<file path="config.mk">
export PLATFORM = asap7
export DESIGN_NAME = rename_bundle_sequencer
export DESIGN_NICKNAME = d
export VERILOG_FILES = /design/src/rtl/rename_pkg.sv /design/src/rtl/rename_prefix_select.sv /design/src/rtl/rename_bundle_sequencer.sv
export SDC_FILE = /design/constraint.sdc
export NUM_CORES = 1
export LEC_CHECK = 0
export ABC_AREA = 1
export BUFFER_PORTS_ARGS = -buffer_cell BUFx3_ASAP7_75t_R
export CAP_MARGIN = 20
export CELL_PAD_IN_SITES_DETAIL_PLACEMENT = 0
export CELL_PAD_IN_SITES_GLOBAL_PLACEMENT = 2
export CORE_ASPECT_RATIO = 0.75
export CORE_MARGIN = 1
export CORE_UTILIZATION = 26
export CORNER = BC
export CTS_CLUSTER_DIAMETER = 20
export DETAILED_ROUTE_END_ITERATION = 12
export GPL_TIMING_DRIVEN = 0
export PLACE_DENSITY_LB_ADDON = 0.15
export SETUP_SLACK_MARGIN = 2.0
export SLEW_MARGIN = 30
export SYNTH_ARGS = -nofsm -noshare
export SYNTH_HDL_FRONTEND = slang
export SYNTH_SLANG_ARGS = --single-unit
</file>
<file path="constraint.sdc">
# times in ps, capacitances in fF
create_clock -name clk -period 260 [get_ports clk]
set_clock_uncertainty 20 [all_clocks]
set_input_delay 13 -clock clk [delete_from_list [all_inputs] [get_ports clk]]
set_output_delay 13 -clock clk [all_outputs]
set_load 1 [all_outputs]
</file>
<file path="src/rtl/rename_pkg.sv">
// Shared types and helpers for the rename bundle sequencer.
package rename_pkg;

  typedef enum logic {NORMAL = 1'b0, SPLIT = 1'b1} seq_state_t;

  localparam int NUM_CHECKPOINTS_DEFAULT = 8;
  localparam int CPW = $clog2(NUM_CHECKPOINTS_DEFAULT + 1);

  function automatic int unsigned popcount(input logic [63:0] v);
    int unsigned n;
    n = 0;
    for (int i = 0; i < 64; i++) begin
      n = n + {31'b0, v[i]};
    end
    return n;
  endfunction

endpackage

</file>
<file path="src/rtl/rename_prefix_select.sv">
// Combinational in-order lane picker: accepts pending lanes from lane 0 upward
// until the next branch would push the checkpoint count past the limit.
module rename_prefix_select
  import rename_pkg::*;
#(
  parameter int WIDTH   = 4,
  parameter int LIMIT_W = 4,
  localparam int LANE_W = $clog2(WIDTH)
) (
  input  logic [WIDTH-1:0]   pending,
  input  logic [WIDTH-1:0]   is_branch,
  input  logic [LIMIT_W-1:0] limit,
  output logic [WIDTH-1:0]   issue_valid,
  output logic [LANE_W-1:0]  first_br_lane
);

  logic [WIDTH-1:0] pend_br;
  logic [WIDTH-1:0] seen;

  assign pend_br = pending & is_branch;

  // Branch count is monotonic along the lanes, so once it exceeds the limit
  // every later lane (branch or not) is held back as well.
  always_comb begin
    issue_valid   = '0;
    first_br_lane = '0;
    seen          = '0;
    for (int i = 0; i < WIDTH; i++) begin
      seen[i] = 1'b1;
      if (pending[i] && (popcount(64'(pend_br & seen)) <= 32'(limit))) begin
        issue_valid[i] = 1'b1;
      end
    end
    for (int i = WIDTH - 1; i >= 0; i--) begin
      if (issue_valid[i] && is_branch[i]) begin
        first_br_lane = LANE_W'(i);
      end
    end
  end

endmodule

</file>
<file path="src/rtl/rename_bundle_sequencer.sv">
// Splits a decode group into rename sub-bundles bounded by checkpoint budget.
// Optional perf counters are enabled by defining RENAME_SEQ_PERF_EN.
module rename_bundle_sequencer
  import rename_pkg::*;
#(
  parameter int WIDTH           = 4,
  parameter int MAX_BR          = 1,
  parameter int NUM_CHECKPOINTS = 8,
  localparam int FREE_W = $clog2(NUM_CHECKPOINTS + 1),
  localparam int LANE_W = $clog2(WIDTH)
) (
  input  logic              clk,
  input  logic              reset,
  input  logic              ext_stall,
  input  logic              res_stall,
  input  logic              if_recall,
  input  logic [WIDTH-1:0]  in_valid,
  input  logic [WIDTH-1:0]  in_is_branch,
  input  logic [FREE_W-1:0] free_cp,
  output logic [WIDTH-1:0]  issue_valid,
  output logic [WIDTH-1:0]  make_checkpoint,
  output logic [LANE_W-1:0] first_br_lane,
  output logic              decode_hold,
  output logic              split_active
`ifdef RENAME_SEQ_PERF_EN
  ,
  output logic [31:0]       perf_split_cycles,
  output logic [31:0]       perf_cp_starve,
  output logic [31:0]       perf_groups
`endif
);

  logic [WIDTH-1:0]  consumed;
  logic [WIDTH-1:0]  consumed_nxt;
  logic [WIDTH-1:0]  pending;
  logic [WIDTH-1:0]  sel_valid;
  logic [WIDTH-1:0]  next_mask;
  logic [LANE_W-1:0] sel_first;
  logic [FREE_W-1:0] limit;
  logic              advance;
  logic              group_done;
  seq_state_t        state;

  assign pending    = in_valid & ~consumed;
  assign state      = (consumed == '0) ? NORMAL : SPLIT;
  assign advance    = ~ext_stall & ~res_stall & ~if_recall & ~reset;
  assign limit      = (int'(free_cp) > MAX_BR) ? FREE_W'(MAX_BR) : free_cp;
  // Invalid lanes count as already consumed so gaps never stall completion.
  assign next_mask  = consumed | sel_valid | ~in_valid;
  assign group_done = advance & (&next_mask);

  rename_prefix_select #(
    .WIDTH   (WIDTH),
    .LIMIT_W (FREE_W)
  ) u_select (
    .pending       (pending),
    .is_branch     (in_is_branch),
    .limit         (limit),
    .issue_valid   (sel_valid),
    .first_br_lane (sel_first)
  );

  always_ff @(posedge clk) begin
    if (reset) begin
      consumed <= '0;
    end else begin
      consumed <= consumed_nxt;
    end
  end

  always_comb begin
    consumed_nxt = consumed;
    if (if_recall) begin
      consumed_nxt = '0;
    end else if (advance) begin
      consumed_nxt = group_done ? '0 : next_mask;
    end
  end

  // Recall flushes decode, so neither issue nor hold is asserted that cycle.
  always_comb begin
    issue_valid     = '0;
    make_checkpoint = '0;
    first_br_lane   = '0;
    decode_hold     = 1'b0;
    split_active    = 1'b0;
    if (!reset) begin
      split_active = (state == SPLIT);
      if (!if_recall) begin
        issue_valid     = sel_valid;
        make_checkpoint = sel_valid & in_is_branch;
        first_br_lane   = sel_first;
        decode_hold     = advance ? ~(&next_mask) : (|pending);
      end
    end
  end

`ifdef RENAME_SEQ_PERF_EN
  always_ff @(posedge clk) begin
    if (reset) begin
      perf_split_cycles <= '0;
      perf_cp_starve    <= '0;
      perf_groups       <= '0;
    end else begin
      if (advance && decode_hold && (perf_split_cycles != '1)) begin
        perf_split_cycles <= perf_split_cycles + 32'd1;
      end
      if (!if_recall && (|pending) && (sel_valid == '0) && (perf_cp_starve != '1)) begin
        perf_cp_starve <= perf_cp_starve + 32'd1;
      end
      if (group_done && (perf_groups != '1)) begin
        perf_groups <= perf_groups + 32'd1;
      end
    end
  end
`endif

endmodule

</file>
# ---- After elaboration in Yosys (flattened, before gate mapping)
# Cells that the tools add are included.
# Widths: inputs -> output; s select.
dict set report classes {
  add_sub_neg 3
  magnitude_cmp 5
  n_mux 21
  bitwise_logic 16
  n_reduce_logical 12
}
# op n
set op_table {}
lappend op_table {{$le 32x4->1} 3}
lappend op_table {{$add 32x1->32} 2}
lappend op_table {{$mux 4} 6}
lappend op_table {{$and 4x4->4} 3}
lappend op_table {{$mux 2} 6}
lappend op_table {{$mux 1} 9}
lappend op_table {{$logic_and 1x1->1} 8}
lappend op_table {{$not 4->4} 2}
lappend op_table {{$or 4x4->4} 2}
lappend op_table {{$not 1->1} 5}
lappend op_table {{$and 1x1->1} 4}
lappend op_table {{$gt 4x1->1 const B} 1}
lappend op_table {{$le 1x4->1} 1}
lappend op_table {{$logic_not 4->1} 1}
lappend op_table {{$reduce_and 4->1} 1}
lappend op_table {{$reduce_or 4->1} 1}
lappend op_table {{$add 1x1->2} 1}
lappend op_table {{$reduce_or 2->1} 1}
dict set report word_totals {
  register_bits 4
  out_inout_bits 12
  wordCells 58
}

# ---- Depth between registers and ports, before layout
# Gate-level depths: netlist of run 1.
dict set report depth {
  depth_word 16
  depth_mapped 9
  depth_no_buf 9
}

# ---- Hierarchy
# A second synthesis of run 1 with hierarchy kept.
dict set report hier_totals {
  hier_cells 103
  area_unflattened_um2 10.964
}
# mod n_inst cells_each area_each_um2
set modules_own_cells {}
lappend modules_own_cells {rename_bundle_sequencer 1 64 6.926}
lappend modules_own_cells {rename_prefix_select 1 39 4.039}

# ---- Least setup slack after synthesis of run 1
# No wires, ideal clock.
dict set report synth_path {
  kind {reg-to-output}
  startpoint {register consumed[0]}
  endpoint {output issue_valid[3]}
  arrival_ps 172.7
  setup_slack_ps 54.3
  stages_incl_launch_ff 9
  path_buffers 0
  cell_sequence {DFFHQNx1 NAND2x2 NOR2x2 NAND2x2 OAI21x1 AOI21x1 NAND2x2 INVx3 AND3x2}
}
dict set report synth_via {
  elab_chain_cells 11
}
# element line
set synth_lines {}
lappend synth_lines {{start, declared} rename_bundle_sequencer.sv:33} ;# logic [WIDTH-1:0] consumed;
lappend synth_lines {{start signal, assigned} rename_bundle_sequencer.sv:67} ;# consumed <= consumed_nxt;
lappend synth_lines {{$not 4->4} rename_bundle_sequencer.sv:44} ;# assign pending = in_valid & ~consumed;
lappend synth_lines {{$and 4x4->4} rename_bundle_sequencer.sv:44}
lappend synth_lines {{$and 4x4->4} rename_prefix_select.sv:20} ;# assign pend_br = pending & is_branch;
lappend synth_lines {{$add 1x1->2} rename_pkg.sv:13} ;# n = n + {31'b0, v[i]};
lappend synth_lines {{$add 32x1->32 (2 in a row)} rename_pkg.sv:13}
lappend synth_lines {{$le 32x4->1} rename_prefix_select.sv:30} ;# if (pending[i] && (popcount(64'(pend_br & seen)) <= 32'(limit))) begin
lappend synth_lines {{$logic_and 1x1->1} rename_prefix_select.sv:30}
lappend synth_lines {{$mux 1} rename_prefix_select.sv:30}
lappend synth_lines {{$mux 4} rename_bundle_sequencer.sv:89} ;# if (!if_recall) begin
lappend synth_lines {{$mux 4} rename_bundle_sequencer.sv:87} ;# if (!reset) begin
lappend synth_lines {{end, declared} rename_bundle_sequencer.sv:20} ;# output logic [WIDTH-1:0] issue_valid,
# No other way between the ends.

# ---- Worst setup path after layout of run 1
dict set report layout_path {
  startpoint {register consumed[0]}
  endpoint {output first_br_lane[0]}
}
dict set report layout_via {
  elab_chain_cells 16
}
# element line
set layout_lines {}
lappend layout_lines {{$not 4->4 *} rename_bundle_sequencer.sv:44}
lappend layout_lines {{$and 4x4->4 *} rename_bundle_sequencer.sv:44}
lappend layout_lines {{$and 4x4->4} rename_prefix_select.sv:20}
lappend layout_lines {{$add 1x1->2} rename_pkg.sv:13}
lappend layout_lines {{$add 32x1->32 (2 in a row)} rename_pkg.sv:13}
lappend layout_lines {{$le 32x4->1} rename_prefix_select.sv:30}
lappend layout_lines {{$logic_and 1x1->1} rename_prefix_select.sv:30}
lappend layout_lines {{$mux 1} rename_prefix_select.sv:30}
lappend layout_lines {{$logic_and 1x1->1} rename_prefix_select.sv:35} ;# if (issue_valid[i] && is_branch[i]) begin
lappend layout_lines {{$mux 2 (3 in a row)} rename_prefix_select.sv:35}
lappend layout_lines {{$mux 2 *} rename_prefix_select.sv:35}
lappend layout_lines {{$mux 2 *} rename_bundle_sequencer.sv:89}
lappend layout_lines {{$mux 2 *} rename_bundle_sequencer.sv:87}
lappend layout_lines {{end, declared} rename_bundle_sequencer.sv:22} ;# output logic [LANE_W-1:0] first_br_lane,
# Mark *: on every way between the ends. The rest lies on a longest branch, timed or not.

==> results of run 1 <==
[timing repair]
| action | in CTS | in global routing |
|---|---|---|
| endpoints found under the hold margin | 3 | 0 |
| pin swaps | 0 | 2 |
| setup buffers | 0 | 3 |
| hold buffers | 3 | 0 |
| resized for setup | 1 | 1 |
| setup endpoints to repair | 2 | 4 |
[cell usage after synthesis]
library cell	instances
INVx1	11
AOI21x1	7
NAND2x1	7
NAND2x2	6
NOR2x1	6
OAI21x1	6
AND2x2	4
AND3x1	4
AO21x1	4
DFFHQNx1	4
NOR2x2	3
NAND3x1	2
OR4x1	2
AND3x2	1
AND4x2	1
AND5x1	1
INVx2	1
INVx3	1
INVx5	1
OA211x2	1
OR3x1	1
[worst max-delay path by stage]
stage	to	from	slack, ps	cells past startpoint
floorplan	issue_valid[3]	consumed[0]	54	8
global placement	first_br_lane[1]	consumed[0]	29	10
detailed placement	first_br_lane[0]	consumed[0]	29	10
CTS	first_br_lane[1]	consumed[0]	6	10
global route	first_br_lane[0]	consumed[0]	3	10
finish	first_br_lane[0]	consumed[0]	13	10
[power by group through the flow]
| stage | Clock [mW] | Combinational (mW) | Sequential (mW) |
|---|---|---|---|
| after floorplan | 0 | 0.0240 | 0.0244 |
| after global placement | 0 | 0.0391 | 0.0244 |
| after detailed placement | 0 | 0.0391 | 0.0244 |
| after CTS | 0.0251 | 0.0399 | 0.0240 |
| after global routing | 0.0259 | 0.0417 | 0.0240 |
| final | 0.0247 | 0.0398 | 0.0240 |
[through the flow]
step | worst slack, ps | utilization (%)
after floorplan | 54.3 | -
after global placement | 29.3 | 39.3
after detailed placement | 29.5 | 39.3
after CTS | 5.89 | 40.9
after global routing | 3.10 | 41.8
final | 13.0 | 41.8
[layer usage]
layer | share of wire, % | GRT usage (%) | up-vias
M7 | 0 | 0 | -
M1 | - | - | 318
M2 | 41 | 9.41 | 379
M4 | 9.9 | 2.81 | 17
M6 | 0 | 0 | 0
M5 | 6.6 | 1.96 | 0
M3 | 42 | 7.98 | 39
[cell families (layout without fill, tap and decap cells)]
| logic type | Yosys count | count (layout) | share of synthesized area [%] |
|---|---|---|---|
| flip-flops | 4 | 4 | 14.7 |
| AND/OR/NAND/NOR | 38 | 38 | 51.5 |
| buffers and inverters | 14 | 51 | 8.97 |
| AO/OA/AOI/OAI | 18 | 18 | 24.9 |
[final cells by class]
cell class / instances / area (µm²)
Sequential cell: 4 / 1.20
Tap cell: 34 / 0.991
Fill cell: 178 / 16.9
Multi-Input combinational cell: 56 / 6.08
Clock buffer: 3 / 0.219
Inverter: 14 / 0.714
Timing Repair Buffer: 34 / 2.93
[worst reg2reg max path, stage delays in order, from the launching register on]
cell	delay, ps
DFFHQNx2	49
NAND2x2	12
NOR2x2	16
NOR2x2	15
OAI21x1	17
AOI21x1	18
AOI21x1	22
NAND2x1	10
AOI21x1	9
==> out/qor.txt, run 1 <==
Net Switching = 0.0311 mW
Hold_sp = in_valid[3]
Final net count = 130
Element type at the critical path end = output pin
R2R cell count = 8
Worst-path fanout max = 5
Worst hold stages = 4
CP Launch Type = flip-flop
Wire length on M3 = 76 µm
Initial Utilization = 27.5%
Hold Path End = consumed[3]
Commonest non-fill, non-tap cell in the layout = BUFx3
Crit path buf inv count = 2
I/O Pins = 29
Max-cap check violation count = 0
Final Critical Period = 247 ps
Drt pass-1 iters = 2
Post-Place Cells = 136
Largest net degree at the start of global routing = 9
Top-area cell type share of the netlist area = 14.7%
Pwr Total = 0.0884 mW
Clk pwr share = 27.9%
Number of buffers added on ports = 28
Antenna diodes = 0
Internal power = 0.0574 mW
Total CTS buffers = 3
DR vias = 753
PwrDens = 7290 mW/mm²
Routed length on M2 = 75 µm
Gr usage total = 4.49%
Data arrival time of the worst path = 214 ps
Slew Viols, Final = 0
Post-synthesis sequential area ratio = 14.7%
Core area = 29.0 µm²
Sequential power share = 27.1%
Global placer's final weighted congestion = 0.474
Setup CP Type = reg -> out
Seq cells post-synth = 4
Max-slew headroom = 78.9%
Most frequent cells in the layout = BUFx3 (31), INVx1 (11), NAND2x1 (7), AOI21x1 (7)
Row count = 17
Cell breakdown of the critical path = NAND2x2 > NOR2x2 > NAND2x2 > OAI21x1 > AOI21x1 > NAND2x2 > INVx3 > NAND2x2 > AOI21x1 > BUFx3
Unrepaired setup endpoints after global routing = no
Htree depth = 1
Slowest cell on crit path = DFFHQNx2
Initial DRC count = 3
Fin area = 12.1 µm²
DRC = 0
Leak pwr = 8.30 nW
Detailed placement HPWL = 161 µm
Clock Sinks = 4
Max FFs per register = 4
DR WL M4 = 18 µm
Overflow after GRT = 0
Fmax = 4.05 GHz
Top flop regs = consumed x4
Cell taking the most area after synthesis = DFFHQNx1
Worst flop-to-flop path startpoint = consumed[0]
Setup TNS = 0 ps
Sw frac = 35.1%
Clock tree buffer depth = 2
YS warnings = 1
Routed WL = 182 µm
Global-route wire length before repair = 315 µm
Die Area = 57.0 µm²
Worst path max stage delay = 50 ps
Tcrit/Tclk final = 95.0%
Hold Fails Final Rpt = 0
Combinational power share = 45.0%
Top cell by count, worst path = NAND2x2
Skew-Pair Late Insertion Delay = 25 ps
Gate Count Post-Synth = 74
R2R setup slack = 60 ps
Share of layout cells above drive strength 1 = 52.3%
Vias per Instance = 5.19
Syn_nets = 91
Detail Route Antenna Nets = 0
Largest Register = consumed
Area after DPL = 11.4 µm²
Status = complete, no violations
RR Endpoint = consumed[2]
Area Overhead vs Synth = 52.4%
Peak VDD IR = 0.00163 V
Worst-Margin Slew = 67.6 ps
Clock root cell = BUFx2
Worst hold slack = 2.36 ps
Final number of setup-violating endpoints = 0
Crit path max-delay family = simple AND/OR/NAND/NOR gates
Avg WL per Cell = 1.26 µm
Die X = 8.39 µm
Hold WC Path Type = in -> reg
Die H = 6.79 µm
TritonCTS clock tree = built
Main area contributors after synthesis = DFFHQNx1 (15%), NAND2x2 (11%), AOI21x1 (10%)
Number of global-route vias before repair = 754
Synth cell types = 21
Critical Path RT = 227 ps
Reg clk slew, reported paths = 7 ps
Fin cells = 145
Synth Cell Area = 7.96 µm²
Mean post-synth cell area = 0.108 µm²
Note: power is estimated with default switching activity, not from simulation.
==> inputs of run 2 (changes only) <==
==> constraint.sdc (replaced) <==
# times in ps, capacitances in fF
create_clock -name clk -period 260 [get_ports clk]
set_clock_uncertainty 20 [all_clocks]
set_input_delay 52 -clock clk [delete_from_list [all_inputs] [get_ports clk]]
set_output_delay 52 -clock clk [all_outputs]
set_load 1 [all_outputs]
==> out/qor.txt, run 2 (same netlist as run 1, synthesis figures left out) <==
Status = complete, but fails checks
Failing checks = setup timing
Skew-Pair Late Insertion Delay = 25 ps (about the same)
Initial DRC count = 0 (-3)
Worst slack, placed = -13.9 ps (-43.4 ps)
Share of layout cells above drive strength 1 = 56.4% (+4.2 points)
Final net count = 136 (+4.6%)
Final Critical Period = 276 ps (+28.9 ps)
Fin cells = 151 (+4.1%)
Top cell by count, worst path = NAND2x2
Top flop regs = consumed x4
Tcrit/Tclk final = 106% (+11 points)
Fin area = 12.9 µm² (+6.2%)
Fmax = 3.63 GHz (-10%)
Core area = 29.0 µm² (unchanged)
Crit path max-delay family = simple AND/OR/NAND/NOR gates
Die Area = 57.0 µm² (unchanged)
DR vias = 779 (+3.5%)
PwrDens = 7200 mW/mm² (-1.3%)
Overflow after GRT = 0 (unchanged)
CP Launch Type = flip-flop
Htree depth = 1 (unchanged)
Clock root cell = BUFx2
Cell breakdown of the critical path = NAND2x2 > NOR2x2 > NOR2x2 > OAI21x1 > AOI21x1 > NAND2x2 > INVx3 > NAND2x2 > NOR2x1 > BUFx3
Max FFs per register = 4 (unchanged)
Worst path max stage delay = 45 ps (-4 ps)
Reg clk slew, reported paths = 7 ps (about the same)
Max-slew headroom = 78.9% (about the same)
Post-Place Cells = 136 (unchanged)
FILL cells = 183 (+2.8%)
Global-route wire length before repair = 334 µm (+6.0%)
Avg WL per Cell = 1.26 µm (+0.78%)
Final number of setup-violating endpoints = 7 (+7)
TritonCTS clock tree = built
Crit path buf inv count = 2 (unchanged)
Most frequent cells in the layout = BUFx3 (38), INVx1 (10), NAND2x2 (7), AOI21x1 (7)
DRC = 0 (unchanged)
Slack of the critical path = -15.9 ps (-28.9 ps)
Initial Utilization = 27.5% (unchanged)
Element type at the critical path end = output pin
Peak VDD IR = 0.00164 V (+0.23%)
Row count = 17 (unchanged)
Hold WC Path Type = reg -> reg
Area after DPL = 11.4 µm² (unchanged)
Slowest cell on crit path = DFFHQNx2
Routed WL = 191 µm (+4.9%)
Gr usage total = 4.77% (+0.28 points)
Pwr Total = 0.0928 mW (+4.9%)
Antenna diodes = 0 (unchanged)
Critical Path RT = 188 ps (-39 ps)
Leak pwr = 9.39 nW (+13%)
Drt pass-1 iters = 1 (-1)
Global placer's final weighted congestion = 0.474 (unchanged)
Post-route core utilization = 44.4% (+2.6 points)
Hold Fails Final Rpt = 0 (unchanged)
Clock tree buffer depth = 2 (unchanged)
Vias per Instance = 5.16 (-0.66%)
Worst-Margin Slew = 67.4 ps (-0.210 ps)
Largest net degree at the start of global routing = 9 (unchanged)
Total CTS buffers = 3 (unchanged)
Commonest non-fill, non-tap cell in the layout = BUFx3
Largest Register = consumed
Setup CP Type = reg -> out
Die X = 8.39 µm (unchanged)
Area Overhead vs Synth = 61.9%
Number of buffers added on ports = 28 (unchanged)
Detail Route Antenna Nets = 0 (unchanged)
Clock Sinks = 4 (unchanged)
Die H = 6.79 µm (unchanged)
Setup TNS = -79.7 ps (-79.7 ps)
Unrepaired setup endpoints after global routing = yes
Slew Viols, Final = 0 (unchanged)
Max-cap check violation count = 0 (unchanged)
Worst-path fanout max = 4 (-1)
Number of global-route vias before repair = 782 (+3.7%)
Worst hold slack = 31.8 ps (+29.4 ps)
Data arrival time of the worst path = 204 ps (-10 ps)
Detailed placement HPWL = 161 µm (unchanged)
I/O Pins = 29 (unchanged)
[run 2: cell count changes in the layout (fill, tap and decap cells not counted), sizes merged]
cell / before / now
BUF: 37 / 43
[run 2: tightest hold or removal path, cell delays in order (launching register included)]
cell      delay [ps]
DFFHQNx1          41
AO21x1            14
AOI21x1            7
[run 2: path summary, 6_finish.rpt]
check	from	cells past startpoint	to	slack, ps
max	consumed[0]	10	make_checkpoint[3]	-16
min	consumed[2]	2	consumed[2]	32
min reg2reg	consumed[2]	2	consumed[2]	32
max reg2reg	consumed[0]	10	consumed[2]	46
[run 2: what timing repair did]
action,CTS,global route
setup endpoints to repair,8,9
setup buffers,10,2
resized for setup,3,3
hold buffers,0,0
gates cloned,0,0
pin swaps,6,12
[run 2: cell type report]
class                      instances  area [µm²]  share of cell area, %
inverter                          14       0.729                   5.66
multi-input combinational         56        6.14                   47.6
clock buffer                       3       0.219                   1.70
timing repair buffer              40        3.62                   28.1
sequential                         4        1.20                   9.28
tap                               34       0.991                   7.69
[run 2: layer usage]
layer	vias to the layer above	routed length, µm	track usage (%)
M2	393	81	10.1
M6	0	0	0
M5	0	13	2.12
M1	330	-	-
M3	37	78	8.52
M4	19	18	2.81
M7	-	0	0
[run 2: power breakdown]
part | total [mW] | internal [mW] | switching, mW
clock | 0.0244 | 0.0152 | 0.00926
combinational | 0.0444 | 0.0218 | 0.0226
sequential | 0.0239 | 0.0238 | 0.000177
total | 0.0928 | 0.0607 | 0.0321
==> inputs of run 3 (changes only) <==
Settings changed: SETUP_SLACK_MARGIN 2.0 to 50.0.
==> out/qor.txt, run 3 (same netlist as run 1, synthesis figures left out) <==
Data arrival time of the worst path = 208 ps (+4 ps)
Critical Path RT = 188 ps (about the same)
Drt pass-1 iters = 2 (+1)
Max FFs per register = 4 (unchanged)
Peak VDD IR = 0.00171 V (+4.2%)
Hold Fails Final Rpt = 0 (unchanged)
Die Area = 57.0 µm² (unchanged)
Post-CTS Hold Fix Bufs = 0 (unchanged)
Internal power = 0.0664 mW (+9.3%)
Setup CP Type = reg -> out
Final net count = 139 (+2.2%)
Leak pwr = 9.83 nW (+4.7%)
Fmax = 3.58 GHz (-1.4%)
Die X = 8.39 µm (unchanged)
Initial DRC count = 2 (+2)
Post-route core utilization = 45.9% (+1.5 points)
Final number of setup-violating endpoints = 7 (unchanged)
Slack of the critical path = -19.7 ps (-3.86 ps)
Wire length on M3 = 86 µm (+10%)
Hold WC Path Type = reg -> reg
Worst hold stages = 2 (unchanged)
PwrDens = 7560 mW/mm² (+5.0%)
Detailed placement HPWL = 164 µm (+1.7%)
Initial Utilization = 27.5% (unchanged)
Number of global-route vias before repair = 852 (+9.0%)
Total CTS buffers = 3 (unchanged)
I/O Pins = 29 (unchanged)
Area Overhead vs Synth = 67.2%
Share of layout cells above drive strength 1 = 60.3% (+3.9 points)
Max-cap check violation count = 0 (unchanged)
Slew Viols, Final = 0 (unchanged)
Avg WL per Cell = 1.30 µm (+2.5%)
Fin cells = 155 (+2.6%)
Tcrit/Tclk final = 108% (+1.5 points)
Commonest non-fill, non-tap cell in the layout = BUFx3
Global placer's final weighted congestion = 0.476 (+0.38%)
Largest Register = consumed
CP Launch Type = flip-flop
Setup TNS = -115 ps (-35.5 ps)
Clock Sinks = 4 (unchanged)
Clk pwr share = 30.6% (+4.3 points)
Detail Route Antenna Nets = 0 (unchanged)
Sequential power share = 23.7% (-2.1 points)
Unrepaired setup endpoints after global routing = yes
Htree depth = 1 (unchanged)
Clock tree buffer depth = 2 (unchanged)
Routed length on M2 = 82 µm (+1.2%)
Worst-path fanout max = 4 (unchanged)
Reg clk slew, reported paths = 9 ps (+2 ps)
DR vias = 782 (+0.39%)
Die H = 6.79 µm (unchanged)
Top flop regs = consumed x4
Most frequent cells in the layout = BUFx3 (41), NAND2x2 (8), INVx1 (8), AOI21x1 (7)
Net Switching = 0.0342 mW (+6.8%)
Element type at the critical path end = output pin
Final Critical Period = 280 ps (+3.86 ps)
Gr usage total = 4.85% (+0.081 points)
Vias per Instance = 5.05 (-2.2%)
Skew-Pair Late Insertion Delay = 26 ps (about the same)
Number of buffers added on ports = 28 (unchanged)
Row count = 17 (unchanged)
Largest net degree at the start of global routing = 9 (unchanged)
Routed WL = 201 µm (+5.2%)
Worst-Margin Slew = 61.3 ps (-6.05 ps)
Worst slack, placed = -14.0 ps (-0.0231 ps)
Failing checks = setup timing
Sw frac = 34.0% (-0.53 points)
TritonCTS clock tree = built
Clock root cell = BUFx2
Area after DPL = 11.4 µm² (+0.38%)
DRC = 0 (unchanged)
DR WL M4 = 17 µm (-5.6%)
Max-slew headroom = 80.8% (+1.9 points)
Post-Place Cells = 136 (unchanged)
Core area = 29.0 µm² (unchanged)
Global-route wire length before repair = 338 µm (+1.2%)
Combinational power share = 45.6% (-2.3 points)
R2R cell count = 10 (unchanged)
Status = complete, but fails checks
Antenna diodes = 0 (unchanged)
Overflow after GRT = 0 (unchanged)
Fin area = 13.3 µm² (+3.3%)
-- run 3: power by group through the flow --
stage | Sequential [mW] | Clock (mW) | Combinational [mW]
4_1_cts | 0.0239 | 0.0311 | 0.0446
3_5_place_dp | 0.0245 | 0 | 0.0395
3_3_place_gp | 0.0245 | 0 | 0.0394
5_1_grt | 0.0239 | 0.0325 | 0.0481
2_1_floorplan | 0.0244 | 0 | 0.0243
6_report | 0.0239 | 0.0308 | 0.0459
-- run 3: timing repair --
action / CTS / global route
gates resized for setup: 4 / 1
endpoints found under the setup margin: 11 / 14
pin swaps: 16 / 2
setup buffers: 12 / 3
hold endpoints to repair: 0 / 0
-- run 3: routing by layer --
layer	part of all wire, %	track usage (%)
M5	8.0	2.61
M4	8.5	2.59
M2	41	10.1
M6	0	0
M7	0	0
M3	43	8.65
-- run 3: stage by stage --
stage               hold WS (ps)  total power, mW
floorplan                   28.2           0.0487
global placement            31.3           0.0638
detailed placement          31.8           0.0639
CTS                         32.1           0.0996
global route                34.3            0.104
finish                      32.1            0.101
-- run 3: cell type report --
class / count / area, µm²
clock buffer: 4 / 0.292
multi-input combinational: 56 / 6.20
fill: 182 / 15.7
sequential: 4 / 1.20
timing repair buffer: 43 / 3.88
inverter: 14 / 0.758
tap: 34 / 0.991
-- run 3: final timing paths --
check,startpoint,endpoint,slack (ps)
worst max-delay path,consumed[0],make_checkpoint[3],-20
worst min-delay path,consumed[2],consumed[2],32
worst max register to register,consumed[0],consumed[2],40
worst min register to register,consumed[2],consumed[2],32
-- run 3: critical path, cell delays in order (launching register included) --
cell,delay (ps)
DFFHQNx2,48
NAND2x2,11
NOR2x2,15
NOR2x2,13
OAI21x1,18
AOI21x1,16
NAND2x2,14
INVx3,8
NAND2x2,11
NOR2x1,9
BUFx3,15
